`src/rtl/fp_div_seq.sv`:
```
// Sequential single-precision divider: restoring radix-2 iteration with
// start/busy/done handshake, IEEE special-case handling and four rounding modes.
module fp_div_seq #(
  parameter int unsigned EXP_W    = 8,
  parameter int unsigned MAN_W    = 23,
  parameter int unsigned BIAS     = 127,
  parameter int unsigned DIV_ITER = 26
) (
  input  logic             CLK,
  input  logic             RST,
  input  logic             Start_ext,
  input  logic             Sx_ext,
  input  logic             Sy_ext,
  input  logic [EXP_W-1:0] Ex_ext,
  input  logic [EXP_W-1:0] Ey_ext,
  input  logic [MAN_W-1:0] Mx_ext,
  input  logic [MAN_W-1:0] My_ext,
  input  logic [1:0]       R_mode_ext,
  output logic             Busy_ext,
  output logic             Done_ext,
  output logic             Sz_ext,
  output logic [EXP_W-1:0] Ez_ext,
  output logic [MAN_W-1:0] Mz_ext,
  output logic             invalid_flag_ext,
  output logic             overflow_flag_ext,
  output logic             underflow_flag_ext,
  output logic             inexact_flag_ext,
  output logic             zero_flag_ext,
  output logic             div_by_zero_flag_ext
);

  localparam int unsigned SIG_W   = MAN_W + 1;
  localparam int unsigned REM_W   = SIG_W + 1;
  localparam int unsigned EA_W    = EXP_W + 2;
  localparam int unsigned CNT_W   = $clog2(DIV_ITER);
  localparam int unsigned EXP_MAX = (1 << EXP_W) - 1;
  localparam logic signed [EA_W-1:0] EA_TOP = EA_W'(EXP_MAX);
  localparam logic [MAN_W-1:0] QNAN_M = {1'b1, {(MAN_W-1){1'b0}}};

  typedef enum logic [2:0] {
    S_IDLE, S_LOAD, S_DIVIDE, S_ROUND, S_FINISH
  } state_t;

  state_t state, state_nx;

  logic             sx, sy, sz;
  logic [EXP_W-1:0] ex, ey;
  logic [MAN_W-1:0] mx, my;
  logic [1:0]       rmode;

  logic [REM_W-1:0]     rem;
  logic [SIG_W-1:0]     dvsr;
  logic [DIV_ITER-1:0]  quo;
  logic [CNT_W-1:0]     cnt;
  logic signed [EA_W-1:0] ea;

  logic             res_s;
  logic [EXP_W-1:0] res_e;
  logic [MAN_W-1:0] res_m;
  logic [5:0]       res_f;  // {invalid, overflow, underflow, inexact, zero, div_by_zero}

  // Operand classification; exponent 0 covers zeros and flushed subnormals
  logic x_zero, y_zero, x_nan, y_nan, x_inf, y_inf;
  logic is_inv, is_dbz, is_inf_res, is_zero_res, special;

  always_comb begin
    x_zero      = (ex == '0);
    y_zero      = (ey == '0);
    x_nan       = (ex == '1) && (mx != '0);
    y_nan       = (ey == '1) && (my != '0);
    x_inf       = (ex == '1) && (mx == '0);
    y_inf       = (ey == '1) && (my == '0);
    is_inv      = x_nan || y_nan || (x_zero && y_zero) || (x_inf && y_inf);
    is_dbz      = !is_inv && y_zero && !x_inf;
    is_inf_res  = !is_inv && x_inf;
    is_zero_res = !is_inv && !is_dbz && !is_inf_res && (x_zero || y_inf);
    special     = is_inv || is_dbz || is_inf_res || is_zero_res;
  end

  // Trial subtraction for one restoring step
  logic [REM_W:0] diff;
  assign diff = {1'b0, rem} - {2'b00, dvsr};

  // Normalisation and rounding of the finished quotient
  logic                   q_top, grd, stk, inc, carry, ovf, unf, to_inf;
  logic [DIV_ITER-1:0]    q_norm;
  logic signed [EA_W-1:0] e_norm, e_fin;
  logic [SIG_W-1:0]       sig;
  logic [SIG_W:0]         sig_r;
  logic [MAN_W-1:0]       man_r;

  always_comb begin
    q_top  = quo[DIV_ITER-1];
    q_norm = q_top ? quo : {quo[DIV_ITER-2:0], 1'b0};
    e_norm = q_top ? ea : ea - EA_W'(1);
    sig    = q_norm[DIV_ITER-1 -: SIG_W];
    grd    = q_norm[DIV_ITER-SIG_W-1];
    stk    = (|q_norm[DIV_ITER-SIG_W-2:0]) || (rem != '0);
    inc    = 1'b0;
    case (rmode)
      2'b00:   inc = grd && (sig[0] || stk);
      2'b01:   inc = 1'b0;
      2'b10:   inc = !sz && (grd || stk);
      default: inc = sz && (grd || stk);
    endcase
    sig_r  = {1'b0, sig} + (SIG_W+1)'(inc);
    carry  = sig_r[SIG_W];
    man_r  = carry ? sig_r[MAN_W:1] : sig_r[MAN_W-1:0];
    e_fin  = e_norm + EA_W'(carry);
    ovf    = (e_fin >= EA_TOP);
    unf    = e_fin[EA_W-1] || (e_fin == '0);
    to_inf = (rmode == 2'b00) || (rmode == 2'b10 && !sz) || (rmode == 2'b11 && sz);
  end

  always_ff @(posedge CLK) begin
    if (RST) state <= S_IDLE;
    else     state <= state_nx;
  end

  always_comb begin
    state_nx = state;
    case (state)
      S_IDLE:   if (Start_ext && !Busy_ext) state_nx = S_LOAD;
      S_LOAD:   state_nx = special ? S_FINISH : S_DIVIDE;
      S_DIVIDE: if (cnt == CNT_W'(DIV_ITER-1)) state_nx = S_ROUND;
      S_ROUND:  state_nx = S_FINISH;
      S_FINISH: state_nx = S_IDLE;
      default:  state_nx = S_IDLE;
    endcase
  end

  // Operand capture, iteration datapath and result staging
  always_ff @(posedge CLK) begin
    case (state)
      S_IDLE: if (Start_ext && !Busy_ext) begin
        sx <= Sx_ext;  sy <= Sy_ext;
        ex <= Ex_ext;  ey <= Ey_ext;
        mx <= Mx_ext;  my <= My_ext;
        rmode <= R_mode_ext;
      end
      S_LOAD: begin
        sz   <= sx ^ sy;
        rem  <= REM_W'({1'b1, mx});
        dvsr <= {1'b1, my};
        quo  <= '0;
        cnt  <= '0;
        ea   <= EA_W'(ex) - EA_W'(ey) + EA_W'(BIAS);
        res_s <= sx ^ sy;
        res_e <= '1;
        res_m <= '0;
        res_f <= 6'b000000;
        if (is_inv) begin
          res_s <= 1'b0;
          res_m <= QNAN_M;
          res_f <= 6'b100000;
        end else if (is_dbz) begin
          res_f <= 6'b000001;
        end else if (is_zero_res) begin
          res_e <= '0;
          res_f <= 6'b000010;
        end
      end
      S_DIVIDE: begin
        if (!diff[REM_W]) begin
          rem <= {diff[REM_W-2:0], 1'b0};
          quo <= {quo[DIV_ITER-2:0], 1'b1};
        end else begin
          rem <= {rem[REM_W-2:0], 1'b0};
          quo <= {quo[DIV_ITER-2:0], 1'b0};
        end
        cnt <= cnt + CNT_W'(1);
      end
      S_ROUND: begin
        res_s <= sz;
        if (ovf) begin
          res_f <= 6'b010100;
          res_e <= to_inf ? EXP_W'(EXP_MAX) : EXP_W'(EXP_MAX - 1);
          res_m <= to_inf ? '0 : '1;
        end else if (unf) begin
          res_f <= 6'b001110;
          res_e <= '0;
          res_m <= '0;
        end else begin
          res_f <= {3'b000, grd || stk, 2'b00};
          res_e <= e_fin[EXP_W-1:0];
          res_m <= man_r;
        end
      end
      default: ;
    endcase
  end

  // Registered handshake and result outputs
  always_ff @(posedge CLK) begin
    if (RST) begin
      Busy_ext             <= 1'b0;
      Done_ext             <= 1'b0;
      Sz_ext               <= 1'b0;
      Ez_ext               <= '0;
      Mz_ext               <= '0;
      invalid_flag_ext     <= 1'b0;
      overflow_flag_ext    <= 1'b0;
      underflow_flag_ext   <= 1'b0;
      inexact_flag_ext     <= 1'b0;
      zero_flag_ext        <= 1'b0;
      div_by_zero_flag_ext <= 1'b0;
    end else begin
      Busy_ext <= (state != S_IDLE) || (Start_ext && !Busy_ext);
      Done_ext <= (state == S_FINISH);
      if (state == S_FINISH) begin
        Sz_ext <= res_s;
        Ez_ext <= res_e;
        Mz_ext <= res_m;
        {invalid_flag_ext, overflow_flag_ext, underflow_flag_ext,
         inexact_flag_ext, zero_flag_ext, div_by_zero_flag_ext} <= res_f;
      end
    end
  end

endmodule

```
`config.mk`:
```
export PLATFORM = asap7
export DESIGN_NAME = fp_div_seq
export DESIGN_NICKNAME = d
export VERILOG_FILES = /design/src/rtl/fp_div_seq.sv
export SDC_FILE = /design/constraint.sdc
export NUM_CORES = 1
export LEC_CHECK = 0
export BUFFER_PORTS_ARGS = -buffer_cell BUFx2_ASAP7_75t_R
export CAP_MARGIN = 40
export CORE_AREA = 1 1 18.7 18.9
export CORNER = BC
export CTS_BUF_LIST = BUFx16f_ASAP7_75t_R
export DETAILED_ROUTE_END_ITERATION = 8
export DIE_AREA = 0 0 19.7 19.9
export PLACE_DENSITY = 0.87
export SYNTH_ARGS = -nofsm -noshare
export SYNTH_HDL_FRONTEND = slang
export SYNTH_SLANG_ARGS = --single-unit
```
`constraint.sdc`:
```
# times in ps, capacitances in fF
create_clock -name CLK -period 410 [get_ports CLK]
set_input_delay 82 -clock CLK [delete_from_list [all_inputs] [get_ports CLK]]
set_output_delay 82 -clock CLK [all_outputs]
set_load 1 [all_outputs]
```
* Yosys cells after proc, flatten, opt, wreduce, memory -nomap -nowiden *
Cells that the tools add are included.

word-level totals
  register bits = 237

cells by class
  bitwise gates (word level) = 1
  reduce and logical (&&, ||, !) cells = 53
  $lt $le $gt $ge = 1
  eq/ne operators = 12
  muxes and demuxes = 33
  add/sub/neg operators = 7

operators with widths
  kind                                                                 number
  two-way mux 23 bit                                                   5
  one-hot mux 26 bit (2 select lines)                                  1
  one-hot mux 25 bit (2 select lines)                                  1
  logical NOT 23 bit                                                   2
  one-hot mux 23 bit (2 select lines)                                  1
  nonzero test 23 bit                                                  2
  two-way mux 8 bit                                                    5
  two-way mux 26 bit                                                   1
  subtractor 25 x 24 -> 26 bit                                         1
  adder 24 x 1 -> 25 bit                                               1
  two-way mux 25 bit                                                   1
  nonzero test 25 bit                                                  1
  logical AND 1 bit                                                    18
  == test 8 bit (second input constant)                                2
  logical NOT 8 bit                                                    2
  one-hot mux 8 bit (2 select lines)                                   1
  logical OR 1 bit                                                     14
  one-hot mux 3 bit (4 select lines)                                   1
  one-hot mux 6 bit (2 select lines)                                   1
  adder 10 x 1 -> 10 bit                                               1
  adder 9 x 8 -> 10 bit (second input constant)                        1
  greater-or-equal comparator 10 x 9 -> 1 bit (second input constant)  1
  logical NOT 10 bit                                                   1
  two-way mux 10 bit                                                   1
  26 further kinds                                                     41

* Longest topological paths before layout *
Gate-level depths: netlist of run 1.

  word-level depth = 16
  depth in mapped cells = 17

* Worst setup path before layout of run 1 *
Ideal clock, no wire load.

  kind = reg2reg
  start point = register rem[0]
  end point = register rem[23]
  clock period less this slack = 362.4 ps
  path slack = 47.6 ps
  required time = 403.4 ps
  stages on the path, launching flop included = 16
  buffers on the path = 1
  arrival time = 355.7 ps
  library setup time = 6.6 ps
  cell sequence = DFFHQNx1 > AND2x2 > FAx1 > INVx1 > FAx1 > MAJx2 > MAJx2 > OA211x2 > AOI21x1 > AO221x1 > AO22x1 > AO221x1 > BUFx2 > AND2x2 > OR5x1 > AND3x1

between the ends
  longest elaborated chain between the ends = 3

RTL lines
  element                              line  source
  start, declared                      51    logic [REM_W-1:0] rem;
  start signal, assigned               143   rem <= REM_W'({1'b1, mx});
  start signal, assigned               165   rem <= {diff[REM_W-2:0], 1'b0};
  start signal, assigned               168   rem <= {rem[REM_W-2:0], 1'b0};
  subtractor 25 x 24 -> 26 bit         82    assign diff = {1'b0, rem} - {2'b00, dvsr};
  two-way mux 25 bit                   164   if (!diff[REM_W]) begin
  one-hot mux 25 bit (2 select lines)  134   case (state)

No other way between the ends.
A chain may end at the register's enable or synchronous reset.

* Final worst setup path of run 1 *
  start point = register quo[25]
  end point = register res_m[22]

between the ends
  longest elaborated chain between the ends = 12
  elaborated cells on any way between the ends = 18
  classes of those cells = add/sub: 2; order compare: 1; mux: 7; reduce/logical: 8

RTL lines
  element                                                                          line  source
  start, declared                                                                  53    logic [DIV_ITER-1:0] quo;
  start signal, assigned                                                           166   quo <= {quo[DIV_ITER-2:0], 1'b1};
  start signal, assigned                                                           169   quo <= {quo[DIV_ITER-2:0], 1'b0};
  parallel branches: the longest is 10 deep, another holds adder 24 x 1 -> 25 bit  n/a
  two-way mux 23 bit *                                                             175   if (ovf) begin
  one-hot mux 23 bit (2 select lines) *                                            134
  end signal, assigned                                                             178   res_m <= to_inf ? '0 : '1;
  end signal, assigned                                                             186   res_m <= man_r;
  end, declared                                                                    59    logic [MAN_W-1:0] res_m;

Every way passes the cells marked *.

==> impl_metrics.json, run 1 <==
{
  "setup_ws_ps": 12.4,
  "drive_gt1_share_pct": 31.5,
  "first_global_vias": 11600,
  "grt_first_pass_wirelength_um": 5500,
  "hold_ws_ps": 37.3,
  "pwr-share-clk_pct": 11.8,
  "setup_viol": 0,
  "n_antenna_cell": 0,
  "postRouteAntennaNets": 0,
  "maxCapViolations": 0,
  "pre_cts_slack_ps": 16.1,
  "r2r_cells": 13,
  "max_slew_margin_pct": 48.6,
  "status": "finished, final reports clean",
  "min_period_ps": 398,
  "cts.sink_count": 237,
  "cts_resized": 0,
  "worst_pin_slew_ps": 164,
  "fill_cells": 1483,
  "die_w_um": 19.7,
  "insertion_delay_ps": 56,
  "yosys_register_bits": 237,
  "ys_warn_count": 1,
  "hold_class": "reg2reg",
  "dieArea_um2": 392,
  "mappedNetlistNets": 1540,
  "vias": 12800,
  "whs_endpoint": "res_f[5]$_SDFFCE_PP0P_",
  "switchingPower_uw": 2180,
  "hold_violations": 0,
  "cts_setup_buffers": 0,
  "r2r_start": "quo[25]$_SDFFCE_PN0P_",
  "fin_cells": 1664,
  "setup_tns_ps": 0,
  "critPathRequiredTime_ps": 454,
  "crit_arrival_ps": 441,
  "cts_made_buffers": 14,
  "design_area_um2": 202,
  "floorplan.initialDensity_pct": 59.9,
  "whs_path_depth": 1,
  "switching_share_pct": 38.1,
  "p_int_uw": 3550,
  "p_leak_uw": 0.130,
  "core_area_um2": 315,
  "htree_levels": 1,
  "ys.flop_type": "DFFHQNx1",
  "postCtsHoldBufs": 0,
  "placed_cells": 1638,
  "critical_path_class": "reg2reg",
  "clk_pin_slew_ps": 14,
  "layout_common_cells": "237 x DFFHQNx1, 165 x INVx1, 141 x AO21x1",
  "final_common_cell": "DFFHQNx1",
  "die-height_um": 19.9,
  "final_max_slew_viol_count": 0,
  "area_delta_synth_final_pct": 7.20,
  "overflow": 0,
  "wl_per_cell_um": 2.07,
  "comb_power_share_pct": 55.3,
  "endpoint_kind": "flip-flop",
  "ys_seq_area_share_pct": 36.6,
  "routabilityCongestion": 0.601,
  "netlist_instances": 1465,
  "fmax_mhz": 2520,
  "ir_drop_uv": 7830,
  "synthArstFlopShare_pct": 0,
  "timing.rr.end": "res_m[22]$_DFFE_PP_",
  "drt-pass1-iter-count": 4,
  "post-dp-hpwl_um": 2650,
  "placedInstanceArea_um2": 196,
  "port_buffers": 108,
  "grt_usage_pct": 10.5,
  "cts_tree": "built",
  "drt_iter0_drc": 371,
  "fin_worst_skew_ps": 7.14,
  "timing.final.crit_share_pct": 97.0,
  "nets": 1599,
  "start_kind": "flip-flop",
  "rsz0062_at_grt": "false",
  "viasPerCell": 7.70,
  "pin_count": 109,
  "drt-total-wl_um": 3440,
  "clockBufferDepth": 3,
  "syn_area_per_cell_um2": 0.129,
  "drc": 0,
  "root_buffer": "BUFx16f",
  "rows": 66,
  "worstHoldStart": "res_f[5]$_SDFFCE_PP0P_",
  "synth_cell_type_count": 44,
  "seqPwrFrac_pct": 32.9,
  "r2r_slack_ps": 12,
  "crit_fanout": 32,
  "p_per_area_mw_per_mm2": 28300,
  "grt_max_degree": 46,
  "synth_area_um2": 189
}
## layer usage
layer  vias up  GRT usage [%]  routed length, um
M6           0              0                  0
M1        5123              -                  -
M7           -              0                  0
M5           0           1.43                 75
M2        6926           23.5               1280
M3         697           23.1               1770
M4          67           2.26                318
## state kept, by name, indices dropped and copies added, names as in the netlist, 6 cells and up
name    count
mx         23
res_e       8
quo        26
ex          8
my         23
ey          8
res_m      23
rem        25
Ez_ext      8
ea         10
Mz_ext     23
res_f       6
dvsr       23
## kinds of logic after synthesis
family          share of synthesized area, %
simple gates                            22.2
fa+ha+maj                               1.97
xor+xnor                                7.23
compound gates                          24.3
buf+inv                                 7.68
flops                                   36.6
## power by group through the flow
stage	clock, uW	combinational (uW)	sequential, uW
6_report	675	3170	1890
2_1_floorplan	0	2950	1830
3_5_place_dp	0	3130	1920
3_3_place_gp	0	3090	1910
5_1_grt	699	3290	1910
4_1_cts	676	3140	1890
## how the worst max path moves through the flow
stage,startpoint,to,slack (ps),cells past startpoint
2_1_floorplan,rem[0]$_SDFFCE_PP0P_,rem[23]$_SDFFCE_PN1P_,48,15
3_3_place_gp,dvsr[0]$_DFFE_PP_,rem[19]$_DFFE_PP_,24,15
3_5_place_dp,quo[25]$_SDFFCE_PN0P_,res_m[22]$_DFFE_PP_,16,13
4_1_cts,quo[25]$_SDFFCE_PN0P_,res_m[22]$_DFFE_PP_,18,13
5_1_grt,quo[25]$_SDFFCE_PN0P_,res_m[22]$_DFFE_PP_,3,13
6_report,quo[25]$_SDFFCE_PN0P_,res_m[22]$_DFFE_PP_,12,13
## worst max-delay path, cell delays in order (launching register included)
cell and delay [ps]:
DFFHQNx1 42, BUFx6f 24, INVx2 28, AOI211x1 30, AND5x2 37, AND4x1 34, XNOR2x2 28, AO32x1 21
OA211x2 30, OR5x1 39, AOI21x1 10, BUFx3 24, OA21x2 19, OR3x2 11
## cells in the mapped netlist (19+ instances only)
| master | count | area [um2] |
|---|---|---|
| BUFx2 | 83 | 6.05 |
| AO221x1 | 31 | 4.52 |
| INVx1 | 163 | 7.13 |
| NOR2x1 | 98 | 8.57 |
| MAJx2 | 19 | 2.49 |
| AOI21x1 | 35 | 4.08 |
| DFFHQNx1 | 237 | 69.1 |
| XNOR2x2 | 67 | 10.7 |
| AO21x1 | 141 | 12.3 |
| OA21x2 | 47 | 4.80 |
| NAND2x1 | 114 | 9.97 |
| AND2x2 | 76 | 6.65 |
| OR3x1 | 40 | 3.50 |
| AO22x1 | 24 | 3.15 |
| AND3x1 | 41 | 3.59 |
| OAI22x1 | 19 | 2.77 |
| AND4x1 | 28 | 2.86 |
| OA211x2 | 68 | 7.93 |
## final cells by class
class / count / area (um2) / share of cell area (%)
Timing Repair Buffer: 135 / 10.9 / 5.38
Tap cell: 132 / 3.85 / 1.90
Clock inverter: 9 / 1.15 / 0.570
Clock buffer: 15 / 4.81 / 2.38
Multi-Input combinational cell: 972 / 105 / 52.0
Sequential cell: 237 / 69.1 / 34.2
Inverter: 164 / 7.19 / 3.55
## per-stage QoR
stage	util [%]	power, uW
3_5_place_dp	62.2	5050
2_1_floorplan	-	4780
4_1_cts	64.1	5700
6_report	64.3	5730
3_3_place_gp	62.2	5000
5_1_grt	64.3	5890
(Power assumes the default switching activity.)
==> inputs of run 2 (changes only) <==
- CORE_AREA: 1 1 18.7 18.9 -> 1 1 16 22.2
- DIE_AREA: 0 0 19.7 19.9 -> 0 0 17 23.2
==> run 2 against run 1 <==
Register-to-register slack better by 3 ps. Total power down 1.2%. Combinational power about the same. Die area up 0.60%. Design area down 0.22%. Sequential share of layout area up 0.074 points. Worst setup slack better by 2.7 ps. Sequential power about the same. Clock power down 9.0%. Critical path type unchanged. Largest cell class unchanged. Highest routed layer unchanged.
==> impl_metrics.json, run 2 (synthesis gave the netlist of run 1 again) <==
{
  "p_leak_uw": 0.130,
  "critPathRequiredTime_ps": 454,
  "drive_gt1_share_pct": 31.3,
  "crit_arrival_ps": 439,
  "area_delta_synth_final_pct": 6.96,
  "maxCapViolations": 0,
  "overflow": 0,
  "postCtsHoldBufs": 0,
  "clockBufferDepth": 3,
  "final_common_cell": "DFFHQNx1",
  "min_period_ps": 395,
  "grt_max_degree": 59,
  "drt-pass1-iter-count": 6,
  "grt_first_pass_wirelength_um": 5640,
  "multi_input_comb_area_um2": 105,
  "ir_drop_uv": 9310,
  "start_kind": "flip-flop",
  "largest-register": "quo",
  "final_max_slew_viol_count": 0,
  "largest_register_ffs": 26,
  "fin_total_pwr_uw": 5660,
  "rows": 78,
  "root_buffer": "BUFx16f",
  "postRouteAntennaNets": 0,
  "max_slew_margin_pct": 49.5,
  "viasPerCell": 7.53,
  "grt_usage_pct": 10.7,
  "fin_cells": 1684,
  "cts_tree": "built",
  "floorplan.initialDensity_pct": 59.9,
  "fmax_mhz": 2530,
  "drt-total-wl_um": 3520,
  "top_regs": "quo: 26 flops, rem: 25 flops",
  "endpoint_kind": "flip-flop",
  "setup_tns_ps": 0,
  "fin_worst_skew_ps": 5.95,
  "setup_viol": 0,
  "n_antenna_cell": 0,
  "r2r_slack_ps": 15,
  "cts_made_buffers": 13,
  "crit_fanout": 29,
  "cts_resized": 0,
  "pin_count": 109,
  "critical_path_class": "reg2reg",
  "status": "finished, final reports clean",
  "seq_area_um2": 69.1,
  "wl_m3_um": 1960,
  "cts_setup_buffers": 0,
  "post-dp-hpwl_um": 2740,
  "cts.sink_count": 237,
  "drc": 0,
  "first_global_vias": 12000,
  "setup_ws_ps": 15.1,
  "die_w_um": 17,
  "p_per_area_mw_per_mm2": 28000,
  "rsz0062_at_grt": "false",
  "timing.final.crit_share_pct": 96.3,
  "wl_m2_um": 1150,
  "placed_cells": 1663,
  "fill_cells": 1544,
  "nets": 1599,
  "hold_class": "reg2reg",
  "core_area_um2": 315,
  "layout_common_cells": "237 x DFFHQNx1, 165 x INVx1, 141 x AO21x1",
  "r2r_start": "quo[25]$_SDFFCE_PN0P_",
  "die-height_um": 23.2,
  "crit_path_start": "quo[25]$_SDFFCE_PN0P_",
  "htree_levels": 1,
  "m4_length_um": 287,
  "pre_cts_slack_ps": 15.6,
  "clk_pin_slew_ps": 14,
  "routabilityCongestion": 0.603,
  "dieArea_um2": 394,
  "worstHoldStart": "res_f[5]$_SDFFCE_PP0P_",
  "port_buffers": 108,
  "insertion_delay_ps": 54,
  "vias": 12700,
  "wl_per_cell_um": 2.09,
  "hold_violations": 0,
  "worst_pin_slew_ps": 162,
  "drt_iter0_drc": 330
}
-- run 2: metal layers --
metal  GRT usage (%)  part of all wire, %  up-vias
M1                 -                    -     5120
M2              21.5                   33     6815
M3              25.1                   56      659
M4              1.85                  8.2       89
M5              2.63                  3.6        0
M6                 0                    0        0
M7                 0                    0        -
-- run 2: critical path, stage by stage, from the launching register on --
cell	delay (ps)
DFFHQNx1	44
BUFx6f	25
INVx2	29
AOI211x1	28
AND5x2	37
AND4x1	35
XNOR2x2	28
AO32x1	20
OA211x2	29
OR5x1	39
AOI21x1	10
BUFx3	23
OA21x2	20
OR3x2	12
-- run 2: layout make-up --
type	count	area share, %
multi-input combinational	972	52.1
sequential	237	34.3
timing repair buffer	136	5.40
inverter	164	3.56
tap	156	2.25
clock buffer	14	2.23
clock inverter	5	0.152
-- run 2: power by group --
part,switching [uW],internal (uW)
Clock,297,317
Sequential,381,1500
Combinational,1470,1690
-- run 2: path summary, 6_finish.rpt --
kind | endpoint | cells past startpoint
max | res_m[22]$_DFFE_PP_ | 13
min | res_f[5]$_SDFFCE_PP0P_ | 1
min reg2reg | res_f[5]$_SDFFCE_PP0P_ | 1
max reg2reg | res_m[22]$_DFFE_PP_ | 13
-- run 2: metrics by stage --
stage	hold slack, ps	instance area (um2)	utilization (%)
3_5_place_dp	36.3	197	62.4
2_1_floorplan	35.3	189	-
3_3_place_gp	36.1	197	62.4
6_report	36.3	202	64.1
4_1_cts	36.5	201	63.9
5_1_grt	36.9	202	64.1
==> inputs of run 3 (changes only) <==
- CELL_PAD_IN_SITES_DETAIL_PLACEMENT: default -> 0
- CELL_PAD_IN_SITES_GLOBAL_PLACEMENT: default -> 2
- CORE_AREA: 1 1 16 22.2 -> 1 1 19.5 27
- DIE_AREA: 0 0 17 23.2 -> 0 0 20.5 28
- PLACE_DENSITY: 0.87 -> 0.86
==> run 3 against run 2 <==
Global-route usage fell by 2.9 points. Worst setup slack improved by 0.34 ps. Non-clock buffer count rose by 1. Design area rose by 1.1%. Register-to-register slack barely moved. Combinational power barely moved. Largest power group unchanged.
==> impl_metrics.json, run 3 (synthesis gave the netlist of run 1 again) <==
{
  "status": "finished, final reports clean",
  "crit_arrival_ps": 444,
  "slowest_delay_ps": 45,
  "htree_levels": 1,
  "critPathRequiredTime_ps": 459,
  "first_global_vias": 11400,
  "layout_common_cells": "237 x DFFHQNx1, 165 x INVx1, 141 x AO21x1",
  "setup_viol": 0,
  "cts_made_buffers": 14,
  "fill_cells": 2371,
  "port_buffers": 108,
  "crit_chain": "INVx1 -> AND2x2 -> FAx1 -> INVx1 -> FAx1 -> MAJx2 -> MAJx2 -> OA211x2 -> AOI21x1 -> AO221x1 -> AO22x1 -> AO221x1 -> NAND2x1 -> OA211x2 -> OR3x1",
  "timing.rr.end": "rem[19]$_DFFE_PP_",
  "floorplan.initialDensity_pct": 39.4,
  "dieArea_um2": 574,
  "fin_total_pwr_uw": 5760,
  "cts_tree": "built",
  "final_common_cell": "DFFHQNx1",
  "grt_usage_pct": 7.79,
  "fmax_mhz": 2530,
  "pin_count": 109,
  "p_per_area_mw_per_mm2": 28200,
  "postCtsHoldBufs": 0,
  "critPathBufInv": 2,
  "cts.sink_count": 237,
  "n_antenna_cell": 0,
  "placedInstanceArea_um2": 198,
  "core_area_um2": 479,
  "vias": 12300,
  "cp_top_family": "compound AO/OA/AOI/OAI gates",
  "fin_worst_skew_ps": 5.97,
  "rows": 96,
  "die-height_um": 28,
  "cts_resized": 0,
  "cp_num_cells": 15,
  "min_period_ps": 395,
  "setup_tns_ps": 0,
  "drt-total-wl_um": 3750,
  "die_w_um": 20.5,
  "largest-register": "quo",
  "final_max_slew_viol_count": 0,
  "design_area_um2": 204,
  "hold_violations": 0,
  "r2r_slack_ps": 15,
  "critical_path_class": "reg2reg",
  "timing.final.crit_share_pct": 96.2,
  "clk_pin_slew_ps": 13,
  "drt_iter0_drc": 292,
  "top_regs": "quo: 26 flops, rem: 25 flops",
  "routabilityCongestion": 0.582,
  "insertion_delay_ps": 55,
  "start_kind": "flip-flop",
  "r2r_cells": 15,
  "endpoint": "rem[19]$_DFFE_PP_",
  "wl_per_cell_um": 2.17,
  "viasPerCell": 7.14,
  "clockBufferDepth": 3,
  "worst_pin_slew_ps": 155,
  "p_leak_uw": 0.131,
  "endpoint_kind": "flip-flop",
  "hold_class": "reg2reg",
  "cts_setup_buffers": 0,
  "area_delta_synth_final_pct": 8.18,
  "nets": 1601,
  "r2r_start": "dvsr[0]$_DFFE_PP_",
  "crit_fanout": 10,
  "crit_path_start": "dvsr[0]$_DFFE_PP_",
  "drc": 0,
  "cp_slowest_cell": "OA211x2",
  "grt_max_degree": 63,
  "drt-pass1-iter-count": 4,
  "ir_drop_uv": 6490,
  "postRouteAntennaNets": 0,
  "rsz0062_at_grt": "false",
  "max_slew_margin_pct": 51.6,
  "largest_register_ffs": 26,
  "grt_first_pass_wirelength_um": 5840,
  "root_buffer": "BUFx16f",
  "drive_gt1_share_pct": 31.6,
  "overflow": 0,
  "post-dp-hpwl_um": 2930,
  "maxCapViolations": 0
}
run 3: worst min-delay path by stage:
stage / from / slack, ps / endpoint / cells after the start
floorplan: res_f[5]$_SDFFCE_PP0P_ / 35 / res_f[5]$_SDFFCE_PP0P_ / 1
global placement: res_f[5]$_SDFFCE_PP0P_ / 36 / res_f[5]$_SDFFCE_PP0P_ / 1
detailed placement: res_f[5]$_SDFFCE_PP0P_ / 36 / res_f[5]$_SDFFCE_PP0P_ / 1
CTS: RST / 35 / state[2]$_SDFFE_PP0P_ / 2
global route: Mx_ext[10] / 33 / mx[10]$_DFFE_PP_ / 2
finish: res_f[5]$_SDFFCE_PP0P_ / 36 / res_f[5]$_SDFFCE_PP0P_ / 1
run 3: area by class of cell:
| type | instances | area [um2] | share of cell area, % |
|---|---|---|---|
| clock buffer | 17 | 5.45 | 2.67 |
| clock inverter | 7 | 0.496 | 0.243 |
| inverter | 164 | 7.19 | 3.52 |
| multi-input combinational | 972 | 105 | 51.6 |
| sequential | 237 | 69.1 | 33.9 |
| tap | 192 | 5.60 | 2.74 |
| timing repair buffer | 137 | 11.0 | 5.39 |
run 3: routing by layer:
layer / up-vias / global-route usage [%] / routed length [um]
M2: 6726 / 17.0 / 1450
M7: - / 0 / 0
M6: 0 / 0 / 0
M1: 5127 / - / -
M5: 0 / 1.25 / 66
M4: 56 / 1.71 / 225
M3: 411 / 17.5 / 2000
run 3: per-stage QoR:
stage	hold slack, ps	setup slack [ps]	utilization [%]	std cells
6_report	36.4	15.4	42.6	1726
3_3_place_gp	36.1	19.0	41.3	1700
2_1_floorplan	35.3	47.7	-	1465
3_5_place_dp	36.5	16.6	41.4	1701
4_1_cts	34.7	17.6	42.6	1725
5_1_grt	33.3	6.42	42.6	1726
run 3: power by group:
part	total [uW]	internal [uW]	switching (uW)	leakage, uW
clock network	708	386	322	0.00587
logic	3160	1690	1470	0.0879
registers	1890	1500	387	0.0373
